`config.mk`:
```
export PLATFORM = asap7
export DESIGN_NAME = id_ex_reg
export DESIGN_NICKNAME = d
export VERILOG_FILES = /design/src/rtl/arm_pkg.sv /design/src/rtl/operand_hold.sv /design/src/rtl/id_ex_reg.sv
export SDC_FILE = /design/constraint.sdc
export NUM_CORES = 1
export LEC_CHECK = 0
export ABC_AREA = 0
export BUFFER_PORTS_ARGS = -buffer_cell BUFx2_ASAP7_75t_R
export CORE_MARGIN = 1.2
export CORE_UTILIZATION = 52
export CORNER = TC
export DETAILED_ROUTE_END_ITERATION = 7
export GPL_ROUTABILITY_DRIVEN = 0
export HOLD_SLACK_MARGIN = 5.0
export PLACE_DENSITY = 0.83
export SLEW_MARGIN = 10
export SYNTH_ARGS = -nofsm -noshare
export SYNTH_HDL_FRONTEND = slang
export SYNTH_SLANG_ARGS = --single-unit
```
`constraint.sdc`:
```
# times in ps, capacitances in fF
create_clock -name clk -period 250 [get_ports clk]
set_input_delay 25 -clock clk [delete_from_list [all_inputs] [get_ports clk]]
set_output_delay 25 -clock clk [all_outputs]
set_load 0.5 [all_outputs]
```
`src/rtl/arm_pkg.sv`:
```
// rtl/arm_pkg.sv - shared ARM pipeline encodings: EXE_CMD values, NZCV positions, control bundle
package arm_pkg;

  localparam int EXE_CMD_W = 4;

  localparam logic [EXE_CMD_W-1:0] EXE_NOP = 4'b0000;
  localparam logic [EXE_CMD_W-1:0] EXE_MOV = 4'b0001;
  localparam logic [EXE_CMD_W-1:0] EXE_MVN = 4'b1001;
  localparam logic [EXE_CMD_W-1:0] EXE_ADD = 4'b0010;
  localparam logic [EXE_CMD_W-1:0] EXE_ADC = 4'b0011;
  localparam logic [EXE_CMD_W-1:0] EXE_SUB = 4'b0100;
  localparam logic [EXE_CMD_W-1:0] EXE_SBC = 4'b0101;
  localparam logic [EXE_CMD_W-1:0] EXE_AND = 4'b0110;
  localparam logic [EXE_CMD_W-1:0] EXE_ORR = 4'b0111;
  localparam logic [EXE_CMD_W-1:0] EXE_EOR = 4'b1000;
  // CMP/TST reuse the ALU op of SUB/AND; LDR/STR use ADD for address generation.
  localparam logic [EXE_CMD_W-1:0] EXE_CMP = 4'b0100;
  localparam logic [EXE_CMD_W-1:0] EXE_TST = 4'b0110;
  localparam logic [EXE_CMD_W-1:0] EXE_LDR = 4'b0010;
  localparam logic [EXE_CMD_W-1:0] EXE_STR = 4'b0010;

  localparam int STATUS_N = 3;
  localparam int STATUS_Z = 2;
  localparam int STATUS_C = 1;
  localparam int STATUS_V = 0;

  typedef struct packed {
    logic mem_r_en;
    logic mem_w_en;
    logic wb_en;
    logic s;
    logic b;
    logic imm;
  } ctrl_t;

  localparam ctrl_t CTRL_BUBBLE = '0;

endpackage

```
`src/rtl/operand_hold.sv`:
```
// rtl/operand_hold.sv - operand register that holds under freeze and refreshes from write-back
module operand_hold
  import arm_pkg::*;
#(
  parameter int DATA_W  = 32,
  parameter int RADDR_W = 4
) (
  input  logic               clk_i,
  input  logic               rst_ni,
  input  logic               freeze_i,
  input  logic               flush_i,
  input  logic               valid_i,
  input  logic [RADDR_W-1:0] src_i,
  input  logic [RADDR_W-1:0] wb_dest_i,
  input  logic [DATA_W-1:0]  wb_value_i,
  input  logic               wb_we_i,
  input  logic [DATA_W-1:0]  d_i,
  output logic [DATA_W-1:0]  q_o
);

  logic [DATA_W-1:0] val_q, val_d;
  logic              hit;

  // src_i is the already-latched register index, so a stalled instruction
  // picks up results that retire while it waits.
  assign hit = valid_i && wb_we_i && (wb_dest_i == src_i);

  always_comb begin
    val_d = val_q;
    if (flush_i) begin
      val_d = '0;
    end else if (freeze_i) begin
      if (hit) begin
        val_d = wb_value_i;
      end
    end else begin
      val_d = d_i;
    end
  end

  always_ff @(posedge clk_i or negedge rst_ni) begin
    if (!rst_ni) begin
      val_q <= '0;
    end else begin
      val_q <= val_d;
    end
  end

  assign q_o = val_q;

endmodule

```
`src/rtl/id_ex_reg.sv`:
```
// rtl/id_ex_reg.sv - ID/EX pipeline register with freeze, flush bubble and operand refresh
module id_ex_reg
  import arm_pkg::*;
#(
  parameter int DATA_W  = 32,
  parameter int RADDR_W = 4
) (
  input  logic               clk,
  input  logic               rst,
  input  logic               freeze,
  input  logic               flush,
  input  logic [DATA_W-1:0]  pc_in,
  input  logic [DATA_W-1:0]  val_rn_in,
  input  logic [DATA_W-1:0]  val_rm_in,
  input  logic [RADDR_W-1:0] src1_in,
  input  logic [RADDR_W-1:0] src2_in,
  input  logic [RADDR_W-1:0] dest_in,
  input  logic [3:0]         exe_cmd_in,
  input  logic               mem_r_en_in,
  input  logic               mem_w_en_in,
  input  logic               wb_en_in,
  input  logic               s_in,
  input  logic               b_in,
  input  logic               imm_in,
  input  logic [11:0]        shift_operand_in,
  input  logic [23:0]        signed_imm24_in,
  input  logic [3:0]         status_in,
  input  logic [RADDR_W-1:0] wb_dest,
  input  logic [DATA_W-1:0]  wb_value,
  input  logic               wb_we,
  output logic [DATA_W-1:0]  pc_out,
  output logic [DATA_W-1:0]  val_rn_out,
  output logic [DATA_W-1:0]  val_rm_out,
  output logic [RADDR_W-1:0] src1_out,
  output logic [RADDR_W-1:0] src2_out,
  output logic [RADDR_W-1:0] dest_out,
  output logic [3:0]         exe_cmd_out,
  output logic               mem_r_en_out,
  output logic               mem_w_en_out,
  output logic               wb_en_out,
  output logic               s_out,
  output logic               b_out,
  output logic               imm_out,
  output logic [11:0]        shift_operand_out,
  output logic [23:0]        signed_imm24_out,
  output logic [3:0]         status_out,
  output logic               valid_out
);

  logic [DATA_W-1:0]  pc_q, pc_d;
  logic [RADDR_W-1:0] src1_q, src1_d;
  logic [RADDR_W-1:0] src2_q, src2_d;
  logic [RADDR_W-1:0] dest_q, dest_d;
  logic [3:0]         exe_cmd_q, exe_cmd_d;
  logic [11:0]        shift_operand_q, shift_operand_d;
  logic [23:0]        signed_imm24_q, signed_imm24_d;
  logic [3:0]         status_q, status_d;
  ctrl_t              ctrl_q, ctrl_d;
  logic               valid_q, valid_d;
  ctrl_t              ctrl_in;

  assign ctrl_in = '{mem_r_en: mem_r_en_in, mem_w_en: mem_w_en_in, wb_en: wb_en_in,
                     s: s_in, b: b_in, imm: imm_in};

  // Flush wins over freeze so a squashed instruction can never stay parked here.
  always_comb begin
    pc_d            = pc_q;
    src1_d          = src1_q;
    src2_d          = src2_q;
    dest_d          = dest_q;
    exe_cmd_d       = exe_cmd_q;
    shift_operand_d = shift_operand_q;
    signed_imm24_d  = signed_imm24_q;
    status_d        = status_q;
    ctrl_d          = ctrl_q;
    valid_d         = valid_q;
    if (flush) begin
      pc_d            = '0;
      src1_d          = '0;
      src2_d          = '0;
      dest_d          = '0;
      exe_cmd_d       = EXE_NOP;
      shift_operand_d = '0;
      signed_imm24_d  = '0;
      status_d        = '0;
      ctrl_d          = CTRL_BUBBLE;
      valid_d         = 1'b0;
    end else if (!freeze) begin
      pc_d            = pc_in;
      src1_d          = src1_in;
      src2_d          = src2_in;
      dest_d          = dest_in;
      exe_cmd_d       = exe_cmd_in;
      shift_operand_d = shift_operand_in;
      signed_imm24_d  = signed_imm24_in;
      status_d        = status_in;
      ctrl_d          = ctrl_in;
      valid_d         = 1'b1;
    end
  end

  always_ff @(posedge clk or negedge rst) begin
    if (!rst) begin
      pc_q            <= '0;
      src1_q          <= '0;
      src2_q          <= '0;
      dest_q          <= '0;
      exe_cmd_q       <= EXE_NOP;
      shift_operand_q <= '0;
      signed_imm24_q  <= '0;
      status_q        <= '0;
      ctrl_q          <= CTRL_BUBBLE;
      valid_q         <= 1'b0;
    end else begin
      pc_q            <= pc_d;
      src1_q          <= src1_d;
      src2_q          <= src2_d;
      dest_q          <= dest_d;
      exe_cmd_q       <= exe_cmd_d;
      shift_operand_q <= shift_operand_d;
      signed_imm24_q  <= signed_imm24_d;
      status_q        <= status_d;
      ctrl_q          <= ctrl_d;
      valid_q         <= valid_d;
    end
  end

  // val_rm is refreshed even for immediate forms; the EX stage ignores it then.
  operand_hold #(.DATA_W(DATA_W), .RADDR_W(RADDR_W)) u_rn (
    .clk_i      (clk),
    .rst_ni     (rst),
    .freeze_i   (freeze),
    .flush_i    (flush),
    .valid_i    (valid_q),
    .src_i      (src1_q),
    .wb_dest_i  (wb_dest),
    .wb_value_i (wb_value),
    .wb_we_i    (wb_we),
    .d_i        (val_rn_in),
    .q_o        (val_rn_out)
  );

  operand_hold #(.DATA_W(DATA_W), .RADDR_W(RADDR_W)) u_rm (
    .clk_i      (clk),
    .rst_ni     (rst),
    .freeze_i   (freeze),
    .flush_i    (flush),
    .valid_i    (valid_q),
    .src_i      (src2_q),
    .wb_dest_i  (wb_dest),
    .wb_value_i (wb_value),
    .wb_we_i    (wb_we),
    .d_i        (val_rm_in),
    .q_o        (val_rm_out)
  );

  assign pc_out            = pc_q;
  assign src1_out          = src1_q;
  assign src2_out          = src2_q;
  assign dest_out          = dest_q;
  assign exe_cmd_out       = exe_cmd_q;
  assign shift_operand_out = shift_operand_q;
  assign signed_imm24_out  = signed_imm24_q;
  assign status_out        = status_q;
  assign mem_r_en_out      = ctrl_q.mem_r_en;
  assign mem_w_en_out      = ctrl_q.mem_w_en;
  assign wb_en_out         = ctrl_q.wb_en;
  assign s_out             = ctrl_q.s;
  assign b_out             = ctrl_q.b;
  assign imm_out           = ctrl_q.imm;
  assign valid_out         = valid_q;

endmodule
```
Word level (Yosys, flattened, before mapping)
Index checks and enable logic that the tools add are counted.
{"block": "totals", "ff_bits": 159, "latch_bits": 0, "mem_bits_rw": 0, "romBits": 0, "inputBits": 199, "output_inout_bits": 159, "wordCells": 51, "mem_count": 0}
{"block": "classes", "addsub": 0, "n_mul": 0, "n_div": 0, "n_lt_le_gt_ge": 0, "n_eq_ne": 5, "shifts": 0, "muxes": 26, "bitwise": 0, "reduce_logical": 3}
{"op": "two-way mux 32 bit", "n": 8}
{"op": "two-way mux 24 bit", "n": 2}
{"op": "two-way mux 4 bit", "n": 10}
{"op": "two-way mux 12 bit", "n": 2}
{"op": "two-way mux 6 bit", "n": 2}
{"op": "== test 4 bit", "n": 2}
{"op": "!= test 3 x 1 -> 1 bit, second input constant", "n": 2}
{"op": "logical AND 1 bit", "n": 3}
{"op": "two-way mux 1 bit", "n": 2}
{"op": "!= test 2 x 1 -> 1 bit, second input constant", "n": 1}

Logic depth before layout (Yosys ltp)
Gate-level depths: netlist of run 1.
{"block": "depth", "depth_word": 5, "ltp_mapped": 6, "ltp_nobuf": 4}

Modules after synthesis
Synthesis of run 1 repeated with hierarchy kept, for this count alone.
{"block": "unflattened", "cells_unflattened": 1023, "hier_area_um2": 137.839}
{"module": "id_ex_reg", "instances": 1, "cells_per_inst": 507, "area_each_um2": 73.425, "seq_area_each_um2": 36.013}
{"module": "operand_hold", "instances": 2, "cells_per_inst": 258, "area_each_um2": 32.207, "seq_area_each_um2": 12.131}

Worst setup path before layout of run 1
Ideal clock, no wire load.
{"block": "synth_timing", "kind": "flip-flop to flip-flop", "from": "register src2_q[1] (netlist: src2_out[1])", "to": "register u_rm.val_q[25] (netlist: u_rm.q_o[25])", "t_arrival_ps": 210.0, "t_required_ps": 230.4, "path_slack_ps": 20.4, "stages_incl_launch_ff": 6, "n_path_buf": 1, "synth_period_minus_slack_ps": 229.6, "cell_sequence": "DFFASRHQNx1 > XOR2x1 > AND5x2 > AOI21x1 > BUFx6f > OA211x2"}
{"block": "synth_between", "elab_chain_cells": 3}
{"element": "from (decl)", "line_no": "id_ex_reg.sv:52", "source": "logic [RADDR_W-1:0] src2_q, src2_d;"}
{"element": "from (signal assigned)", "line_no": "id_ex_reg.sv:117", "source": "src2_q <= src2_d;"}
{"element": "== test 4 bit", "line_no": "operand_hold.sv:26", "source": "assign hit = valid_i && wb_we_i && (wb_dest_i == src_i);"}
{"element": "logical AND 1 bit", "line_no": "operand_hold.sv:26"}
{"element": "!= test 3 x 1 -> 1 bit (no source line)"}
{"element": "to (signal assigned)", "line_no": "operand_hold.sv:45", "source": "val_q <= val_d;"}
{"element": "to (decl)", "line_no": "operand_hold.sv:21", "source": "logic [DATA_W-1:0] val_q, val_d;"}
No other way between the ends.
A chain may end at the register's enable or synchronous reset.

Worst setup path in the final report of run 1
{"block": "layout_timing", "from": "register src1_q[0] (netlist: src1_out[0])", "to": "register u_rn.val_q[7] (netlist: u_rn.q_o[7])"}
{"block": "layout_between", "elab_chain_cells": 3}
{"element": "from (decl)", "line_no": "id_ex_reg.sv:51", "source": "logic [RADDR_W-1:0] src1_q, src1_d;"}
{"element": "from (signal assigned)", "line_no": "id_ex_reg.sv:116", "source": "src1_q <= src1_d;"}
{"element": "== test 4 bit", "line_no": "operand_hold.sv:26"}
{"element": "logical AND 1 bit", "line_no": "operand_hold.sv:26"}
{"element": "!= test 3 x 1 -> 1 bit (no source line)"}
{"element": "to (signal assigned)", "line_no": "operand_hold.sv:45"}
{"element": "to (decl)", "line_no": "operand_hold.sv:21"}
No other way between the ends.

==> results list, run 1 <==
* Initial DRC count: roughly 260
- Gr ovfl total: 0
- Compound-Gate Fraction of Synth Area: 0.222
* Total core area: between 200 and 250 um^2
* Worst-case clock skew: 6.03 ps
- The wire-length estimate of the detail-placed layout is between 2 and 3 mm.
- Setup violations remaining at the end of the flow were counted as 1.
- Area share of xor/xnor cells in the synthesized design: 0.00775
* Yosys cell types: 21
- TritonRoute pass-1 iters: 4
- Overall die height: 18.1 um
- Failing checks: setup timing
- Max-capacitance violation count: 0
* Crit path max fanout: 15
* Register area share after synthesis: 0.471
- Combined area of all synthesized cells: 128 um^2
- At the pin with the least slew margin, the transition time is ~180 ps.
* Detailed-route DRC error count: 0
* Crit path time final: ~250 ps
- The worst register-to-register path begins at src1_out[0].
- The signal on the critical path passes through XOR2x2 -> AND3x1 -> NAND2x1 -> BUFx6f -> BUFx3 -> AOI221x1.
- The flow ran to the end, but the final reports show violations.
- The synthesized design contains roughly 160 register bits.
- Entering global routing, the biggest net connects between 60 and 70 pins.
- Summed over all layers, the routed wires come to approximately 4.5 mm.
- Worst Setup Slack, final: -1.12 ps
- Vias post-DR: 13028
- Total CTS buffers: 17
- TritonCTS built the clock tree.
- Routed length per placed instance: roughly 2.3 um
- The area growth from synthesis to layout is 56.5%.
* Unrepaired setup endpoints after global routing: yes
* Area of the die: 327 um^2
* Library cell occupying the most area in the post-synthesis netlist: DFFASRHQNx1
- The first global-routing pass estimated 6.24 mm of wire.
- Count of port buffers added during placement: 357
* Max-slew headroom at the worst pin: 0.452
* Clock Tree Root: BUFx4
- Post-Route Utilization: 0.834
- Placement Rows: 57
* Synthesized area per cell: around 0.14 um^2
- Number of clock sinks: approximately 160
* Width of the die: 18.1 um
- After synthesis, the largest family of logic cells by area is compound AO/OA/AOI/OAI gates.
* Class of the most critical hold timing path: input port to flip-flop
* Critical path arrival: between 300 and 400 ps
- Category of the most critical setup path: flip-flop to flip-flop
- STA classifies the critical path startpoint as a flip-flop.
* Maximum buffer depth of the clock tree: 2
- Initial core utilization: 0.533
* Slowest cell on the critical path: DFFASRHQNx1
- On the worst path, the slowest cell contributes a delay of between 60 and 70 ps.
- Number of hold violations in the final report: 0
- For this run, the total global-route usage over all layers was measured as 0.151.
- Skew-Pair Late Insertion Delay: between 80 and 90 ps
- In this run the most critical hold path is launched from shift_operand_in[6].
- Largest vdd supply drop: 4.38 mV
- Synthesis produced 945 cells.
- Dividing the final minimum period by the clock period gives 1.00.
* Required time of the critical path: 311 ps
- After the last flow step, the layout net total stands at about 2000.
* Sort of element at the end of the critical path: flip-flop
- After clock tree synthesis, the clock-pin slew on the worst setup and hold paths is slightly above 20 ps.
- Area share of the leading cell type in the synthesized netlist: 0.471
- The number of global-route vias before repair came to between 10000 and 15000.
- Area contributors post-synth: DFFASRHQNx1 (47%), AND2x2 (17%), AO21x1 (11%)
- Leakage power summed over all cells: roughly 150 nW
* Total count of max-transition violations in the final report: 0
- Of the total synthesized cell area, the portion taken by AND, OR, NAND and NOR gates is 0.199.
- Total power divided by cell area: around 9000 nW/um^2
- Non-filler cells, final: roughly 2000
- Placed cell count: 1547
- Using the TritonRoute via totals, the vias-per-cell ratio works out to around 6.6.
* Number of nets with antenna violations after routing: 0
* Synth warn: 1
- Antenna cells: 0
* Highest attainable clock frequency: about 4 GHz
- # IOs: around 360
- Arithmetic-cell share of the synthesized area counting full adders, half adders and majority gates: 0
- Worst setup path startpoint: src1_out[0]
- Of the cells placed in the final design, the portion with a size suffix greater than 1 is 0.606.
- The H-tree was split into 4 levels.
[synth_stat cells, drive strengths merged]
master / instances
AOI221: 32
AOI21: 33
BUF: 70
INV: 161
TIEHI: 1
OA211: 32
OR2: 1
AND2: 252
XOR2: 6
OA21: 2
NAND2: 33
AND3: 2
DFFASRHQN: 159
AND5: 1
AO21: 159
AOI22: 1
[through the flow]
step / hold slack, ps / instance area, um^2 / total power, mW / TNS [ps] / worst slack [ps]
3_5_place_dp: 47.4 / 164 / 1.00 / 0 / 9.59
2_1_floorplan: 3.84 / 135 / 0.843 / 0 / 20.4
3_3_place_gp: 48.3 / 164 / 1.00 / 0 / 14.6
6_report: 7.57 / 200 / 1.82 / -1.12 / -1.12
4_1_cts: -11.2 / 194 / 1.77 / 0 / 0.148
5_1_grt: 4.22 / 200 / 1.86 / -35.0 / -5.87
[placed cells by master, fill, tap and decap left out]
cell type	instances
BUFx4f	1
XOR2x2	4
INVx3	3
AND5x2	1
TIEHIx1	159
CKINVDCx5p33	4
OR2x2	1
INVx2	2
AOI22x1	1
AND3x1	2
BUFx3	36
OA21x2	2
INVx6	1
AO21x1	158
AO21x2	1
OA211x2	32
CKINVDCx6p67	2
AOI221x1	32
INVx8	1
AND2x2	252
AOI21x1	33
BUFx24	1
INVx5	3
DFFASRHQNx1	159
BUFx2	743
BUFx10	19
INVx1	158
BUFx4	3
XOR2x1	2
BUFx6f	21
NAND2x1	33
[logic make-up after synthesis]
kind of cell / after synthesis
buf+inv: 231
simple gates: 289
flops: 159
other cells: 1
compound gates: 259
xor+xnor: 6
[routing by layer]
layer  track usage  part of all wire  vias up  wire [um]
M1               -                 -     4637          -
M2           0.313              0.28     6700       1240
M3           0.311              0.50     1422       2230
M4          0.0622              0.16      263        725
M5          0.0563             0.062        4        278
M6               0                 0        2          0
M7               0                 0        -          0
[power breakdown]
part	switching, mW	internal [mW]	leakage, nW
combinational	0.242	0.304	121
clock	0.344	0.347	7.41
sequential	0.0257	0.556	24.8
[final timing paths]
| check | endpoint | slack (ps) | cells after the start |
|---|---|---|---|
| worst max-delay path | u_rn.q_o[7] | -1 | 6 |
| worst min-delay path | shift_operand_out[6] | 8 | 5 |
| worst max register to register | u_rn.q_o[7] | -1 | 6 |
| worst min register to register | u_rn.q_o[1] | 78 | 2 |
| max in group asynchronous | u_rn.q_o[21] | 147 | 5 |
| min in group asynchronous | dest_out[1] | 18 | 5 |
[critical path: cells and delay by family, from the launching register on]
family,cells,cell delay [ps]
simple gates,2,49
flops,1,64
compound gates,1,14
buf+inv,2,53
xor+xnor,1,37
[registers in the layout, summed over array words and instances (netlist names), 4 cells and up]
signal	count
shift_operand_out	12
dest_out	4
u_rm.q_o	32
src1_out	4
status_out	4
src2_out	4
signed_imm24_out	24
pc_out	32
u_rn.q_o	32
exe_cmd_out	4
[final cells by class]
cell class / count / area, um^2
flip-flops and latches: 159 / 60.3
fillers: 788 / 39.8
clock inverters: 13 / 2.67
inverters: 161 / 7.13
well taps: 114 / 3.32
clock buffers: 19 / 3.78
tie cells: 159 / 6.95
multi-input cells: 554 / 54.9
repair buffers: 805 / 61.3
[timing repair]
item / 4_1_cts / 5_1_grt
endpoints found under the hold margin: 194 / 70
setup buffers: 0 / 15
hold buffers: 317 / 74
endpoints found under the setup margin: 0 / 3
resized for setup: 0 / 3
No activity file was read; power rests on OpenSTA's default activity.
==> run 2, diff against run 1 <==
--- a/config.mk
+++ b/config.mk
@@ -8,13 +8,12 @@
 export ABC_AREA = 0
 export BUFFER_PORTS_ARGS = -buffer_cell BUFx2_ASAP7_75t_R
 export CORE_MARGIN = 1.2
-export CORE_UTILIZATION = 52
+export CORE_UTILIZATION = 55
 export CORNER = TC
 export DETAILED_ROUTE_END_ITERATION = 7
 export GPL_ROUTABILITY_DRIVEN = 0
 export HOLD_SLACK_MARGIN = 5.0
-export PLACE_DENSITY = 0.83
-export SLEW_MARGIN = 10
+export PLACE_DENSITY = 0.87
 export SYNTH_ARGS = -nofsm -noshare
 export SYNTH_HDL_FRONTEND = slang
 export SYNTH_SLANG_ARGS = --single-unit
==> constraint.sdc (replaced) <==
# times in ps, capacitances in fF
create_clock -name clk -period 295 [get_ports clk]
set_input_delay 29.5 -clock clk [delete_from_list [all_inputs] [get_ports clk]]
set_output_delay 29.5 -clock clk [all_outputs]
set_load 0.5 [all_outputs]
==> run 2 against run 1 <==
The flow now finishes without violations. Via count decreased by 4.6%. Register-to-register slack improved by 25 ps. Combinational power decreased by 21%. Clock power decreased by 15%. Maximum frequency decreased by 7.5%. Non-clock buffer count decreased by 91. Sequential share of layout area increased by 1.4 points. Power decreased by 17%. Critical path depth unchanged. Setup slack improved by 25 ps. Routed wire length decreased by 5.6%. Largest power group unchanged.
==> results list, run 2 (synthesis results as in run 1) <==
* Run status: completed
- After legalization and detailed placement, the total HPWL measured around 2.5 mm.
- Worst Setup Slack post-DPL: 44.5 ps
- Total core area: ~230 um^2
- Among all stages on the critical path, the largest delay is contributed by DFFASRHQNx1.
* Area of the die: about 310 um^2
- For this configuration, the core starts out at a cell density of 0.568.
* Crit start category: flip-flop
- Fill cell total of the finished layout: between 800 and 900
- For this run, the slowest stage of the critical path takes ~66 ps.
* Clock tree from TritonCTS: built
* Count of port buffers added during placement: ~360
* Leakage power summed over all cells: ~140 nW
* # nets final: just under 2000
* Vias post-DR: approximately 12000
- The count of endpoints failing hold in the final timing report is 0.
- Sort of element at the end of the critical path: flip-flop
- Compared with the post-synthesis result, the final layout area differs by 49.4%.
- Routed length per placed instance: about 2.2 um
- Setup violations remaining at the end of the flow were counted as 0.
- The path class of the tightest hold or removal check is input port to flip-flop.
- Total count of max-transition violations in the final report: 0
* Pin count of the biggest net entering global routing: 81
- Overall die height: ~18 um
* Worst-case clock skew: about 5.0 ps
* Overall routed net length: between 4 and 5 mm
- Max-slew headroom at the worst pin: 0.500
* Fraction of final layout cells with drive strength greater than 1: 0.586
* # IOs: 358
- Max-capacitance violation count: 0
- The number of clock buffers added by TritonCTS is 17.
* Number of cells traversed by the worst register-to-register path: 6
- Number of levels in the clock H-tree: 4
* Area occupied by multi-input gates: around 55 um^2
* Antenna cells: 0
* Clock-pin slew on the worst setup and hold paths: 18 ps
- In this run the remaining antenna-violating nets after routing total 0.
- Skew-Pair Late Insertion Delay: 84 ps
* Category of the most critical setup path: flip-flop to flip-flop
* Number of global-route vias before repair: ~12000
- Commonest non-fill, non-tap cell in the layout: BUFx2
* Slew of the pin with the lowest slew margin: between 150 and 200 ps
* Gr ovfl total: 0
- IR analysis of the VDD net gives a maximum drop of 4.45 mV.
- The cell sitting at the root of the clock tree is a BUFx4.
- In the global route stage, overall resource usage came out at 0.160.
* Critical path arrival: 347 ps
* Summed negative setup slack over all endpoints: 0 ps
* Initial DRC count: 380
- In the layout the commonest cells are BUFx2 (691), AND2x2 (252), DFFASRHQNx1 (159), TIEHIx1 (159).
* Detailed-route DRC error count: 0
* M3 Wirelength: between 2 and 2.5 mm
- Of the available clock period, the critical path in the final layout requires 0.920.
- Register Area: approximately 60 um^2
* Width of the die: approximately 18 um
* Number of cells on the worst hold path: 5
- Setup repair after global routing left no endpoint under its margin.
- Number of clock sinks: about 160
- In this run the worst path has a maximum fanout of 32.
- DRT M2 WL: roughly 1.1 mm
- In this run the core area contains 55 standard-cell rows.
- Crit path time final: 271 ps
- The first TritonRoute pass finished after 4 iterations.
* Worst Setup Slack, final: approximately 24 ps
- Required time of the critical path: around 370 ps
* M4 Routed Length: between 600 and 700 um
- Total power divided by cell area: 7910 nW/um^2
- Highest attainable clock frequency: between 3 and 4 GHz
* Global-route wire length before repair: ~6.2 mm
* Mean number of vias per cell: roughly 6.6
* Post-CTS setup buffer count: 0
* Maximum buffer depth of the clock tree: 2
- Walking the worst path, the cells encountered are XOR2x2 -> AND3x1 -> AO21x2 -> BUFx6f -> AOI221x1 -> BUFx2.
-- run 2: changes by cell type in the layout (fill, tap and decap cells not counted) --
cell,change
BUFx4f,-1
BUFx2,-52
CKINVDCx6p67,-2
INVx6,+2
INVx3,-3
BUFx24,-1
BUFx8,+3
CKINVDCx5p33,-3
BUFx3,-29
BUFx10,-1
BUFx6f,-8
INVx4,+3
INVx5,+1
-- run 2: routing by layer --
layer  share of wire  GRT usage  vias up
M5             0.067     0.0584        2
M2              0.27      0.324     6413
M4              0.16     0.0590      263
M7                 0          0        -
M6                 0          0        0
M1                 -          -     4456
M3              0.50      0.340     1300
-- run 2: layout make-up --
type,count,area share
sequential,159,0.315
multi-input combinational,554,0.287
timing repair buffer,714,0.279
inverter,161,0.0373
tie,159,0.0364
clock buffer,21,0.0214
tap,110,0.0168
clock inverter,11,0.00724
-- run 2: final timing paths --
| path | to | slack (ps) | from |
|---|---|---|---|
| setup / recovery | u_rn.q_o[19] | 24 | src1_out[2] |
| min in group asynchronous | u_rm.q_o[8] | 20 | rst |
| hold / removal | u_rn.q_o[15] | 7 | wb_value[15] |
| max in group asynchronous | u_rn.q_o[7] | 199 | rst |
| setup reg to reg | u_rn.q_o[19] | 24 | src1_out[2] |
| hold reg to reg | valid_out | 77 | valid_out |
-- run 2: timing repair --
item | CTS | global route
endpoints found under the hold margin | 194 | 26
hold buffers | 311 | 25
resized for setup | 0 | 0
setup endpoints to repair | 0 | 0
-- run 2: worst max-delay path, delay by kind of cell, from the launching register on --
kind / cells / cell delay, ps
flip-flops: 1 / 66
AO/OA/AOI/OAI: 2 / 57
AND/OR/NAND/NOR: 1 / 29
XOR/XNOR: 1 / 39
buffers and inverters: 2 / 65
-- run 2: where the power goes --
group          switching [mW]  leakage (nW)  internal, mW
clock                   0.279          7.55         0.308
sequential             0.0217          24.8         0.471
combinational           0.195           111         0.237
-- run 2: metrics by stage --
stage           util  total power, mW  cells  cell area, um^2  hold slack (ps)
4_1_cts        0.840             1.49   1864              189            -5.83
3_5_place_dp   0.715            0.839   1521              161             53.3
5_1_grt        0.849             1.55   1889              191             5.52
6_report       0.849             1.51   1889              191             6.69
2_1_floorplan      -            0.714   1103              135             8.34
3_3_place_gp   0.715            0.835   1521              161             53.4
==> run 3, diff against run 2 <==
--- a/config.mk
+++ b/config.mk
@@ -7,7 +7,7 @@
 export LEC_CHECK = 0
 export ABC_AREA = 0
 export BUFFER_PORTS_ARGS = -buffer_cell BUFx2_ASAP7_75t_R
-export CORE_MARGIN = 1.2
+export CORE_MARGIN = 1
 export CORE_UTILIZATION = 55
 export CORNER = TC
 export DETAILED_ROUTE_END_ITERATION = 7
==> constraint.sdc (replaced) <==
# times in ps, capacitances in fF
create_clock -name clk -period 320 [get_ports clk]
set_input_delay 32 -clock clk [delete_from_list [all_inputs] [get_ports clk]]
set_output_delay 32 -clock clk [all_outputs]
set_load 10 [all_outputs]
==> run 3 against run 2 <==
Count of clock-buffer cells in the layout is 4 lower. Flip-flop and latch count unchanged. Setup slack better by 6.1 ps. Register-to-register slack improved by 6 ps. Global-route usage rose by 0.43 points. Clock power shrank 9.0%. Sequential power fell by 7.9%. Power increased by 0.90%. Routed wire length decreased by 0.26%. First-iteration DRC count decreased by 27%. Non-clock buffer count is 1 lower. Maximum frequency shrank 6.5%. Critical endpoint is now u_rn.q_o[8].
==> results list, run 3 (synthesis results as in run 1) <==
* Maximum buffer depth of the clock tree: 2
- Measured along the x axis, the die boundary spans about 17 um.
- The run finished with clean final reports.
* Unrepaired setup endpoints after global routing: no
* Routed length per placed instance: between 2 and 2.5 um
- Fill cells in the final layout number 814.
- Int Pwr: around 0.91 mW
- Initial core utilization: 0.558
- In the final timing run, aggregate negative setup slack is 0 ps.
- Data on the critical path is required at its endpoint by between 300 and 400 ps.
- Critical path arrival: 356 ps
- TritonCTS built the clock tree.
- Clock Tree Root: BUFx4
- Of the cells placed in the final design, the portion with a size suffix greater than 1 is 0.585.
* Setup violation total in the final timing report: 0
- For this design the ratio of total power to cell area is a little under 8000 nW/um^2.
- Hpwl dp: around 2.4 mm
* Sw Ratio: 0.405
- The count of endpoints failing hold in the final timing report is 0.
* Category of the most critical setup path: flip-flop to flip-flop
- Power share of the sequential group: 0.298
- Placed cell count: ~1500
* Clock-pin slew on the worst setup and hold paths: 20 ps
- between 300 and 400 I/O pins were placed.
* Post-route design area: 192 um^2
* Area of the die: between 200 and 300 um^2
- Gr ovfl total: 0
- The number of pins with negative max-slew slack in the final report was 0.
* TritonRoute pass-1 iters: 4
* CTS Hold Buffers Added: roughly 310
- The min-delay analysis places its worst path in the category input port to flip-flop.
- The area growth from synthesis to layout is 49.9%.
- Worst Setup Slack, final: between 20 and 30 ps
* Non-filler cells, final: roughly 1900
* Slew of the pin with the lowest slew margin: 179 ps
- Commonest non-fill, non-tap cell in the layout: BUFx2
* Crit path time final: about 290 ps
- Summed over all cells, the static leakage comes to between 100 and 150 nW.
- Number of clock sinks: 159
- Worst hold slack after final layout: ~7.6 ps
- Number of levels in the clock H-tree: 4
* Total CTS buffers: 17
- After the last flow step, the layout net total stands at between 1500 and 2000.
- Number of global-route vias before repair: about 12000
- Post-Route Utilization: 0.836
- Most frequent cells in the layout: BUFx2 (689), AND2x2 (252), DFFASRHQNx1 (159), TIEHIx1 (159)
- Antenna cells: 0
- The worst setup path is launched from a flip-flop.
- Across every metal layer, demand over resource in global routing totals 0.164.
* Final critical-path share of the clock period: 0.907
* Share of power burned in the clock network: 0.350
* Placement Rows: between 50 and 60
- Worst-case clock skew: roughly 6.7 ps
* Overall die height: roughly 17 um
- In this run the worst path has a maximum fanout of 32.
- Prior to clock tree synthesis, the placed netlist has a worst setup slack of about 45 ps.
* Count of port buffers added during placement: 357
* Mean number of vias per cell: about 6.7
* Power dissipated by switching net loads: just over 0.6 mW
* Flop-to-flop setup slack: around 30 ps
- Detailed-route DRC error count: 0
- Highest attainable clock frequency: between 3 and 4 GHz
* Overall routed net length: roughly 4.2 mm
- Post-CTS setup buffer count: 0
- Largest vdd supply drop: 3.88 mV
* Skew-Pair Late Insertion Delay: roughly 85 ps
- Global-route wire length before repair: ~6.2 mm
- Number of nets with antenna violations after routing: 0
- Initial DRC count: between 200 and 300
- Pin count of the biggest net entering global routing: 71
* Total core area: ~230 um^2
- Placed inst area: ~160 um^2
- Max-slew headroom at the worst pin: 0.440
* Vias post-DR: ~13000
* Max-capacitance violation count: 0
* Total power: between 1.5 and 2 mW
- The share of total power dissipated in combinational logic is 0.352.
* Sort of element at the end of the critical path: flip-flop
==> run 3: area by class of cell <==
class	instances	area, um^2	area share
Sequential cell	159	60.3	0.314
Multi-Input combinational cell	554	54.9	0.286
Timing Repair Buffer	713	53.0	0.276
Inverter	161	7.13	0.0372
Tie cell	159	6.95	0.0363
Clock buffer	17	3.37	0.0176
Tap cell	112	3.27	0.0170
Clock inverter	15	2.96	0.0154
==> run 3: worst max-delay path, stage by stage (launching register included) <==
cell and delay (ps):
DFFASRHQNx1 66, XOR2x2 38, AND3x1 28, NAND2x1 11
BUFx3 40, AOI221x1 31, BUFx2 25
==> run 3: worst paths after layout <==
check,cells after the start,to,startpoint
min,5,u_rn.q_o[14],wb_value[14]
min reg2reg,2,u_rn.q_o[10],u_rn.q_o[10]
min in group asynchronous,5,u_rn.q_o[23],rst
max,6,u_rn.q_o[8],src1_out[1]
max in group asynchronous,5,pc_out[25],rst
max reg2reg,6,u_rn.q_o[8],src1_out[1]
==> run 3: layer usage <==
metal / up-vias / routed length, um / track usage
M1: 4453 / - / -
M2: 6495 / 1160 / 0.335
M3: 1404 / 2160 / 0.351
M4: 272 / 634 / 0.0565
M5: 0 / 257 / 0.0598
M6: 0 / 0 / 0
M7: - / 0 / 0
==> run 3: power groups by stage <==
stage | Combinational (mW) | Clock [mW] | Sequential, mW
after floorplan | 0.337 | 0 | 0.459
after global placement | 0.446 | 0 | 0.462
after detailed placement | 0.449 | 0 | 0.462
after CTS | 0.519 | 0.530 | 0.453
after global routing | 0.553 | 0.549 | 0.455
final | 0.538 | 0.534 | 0.454
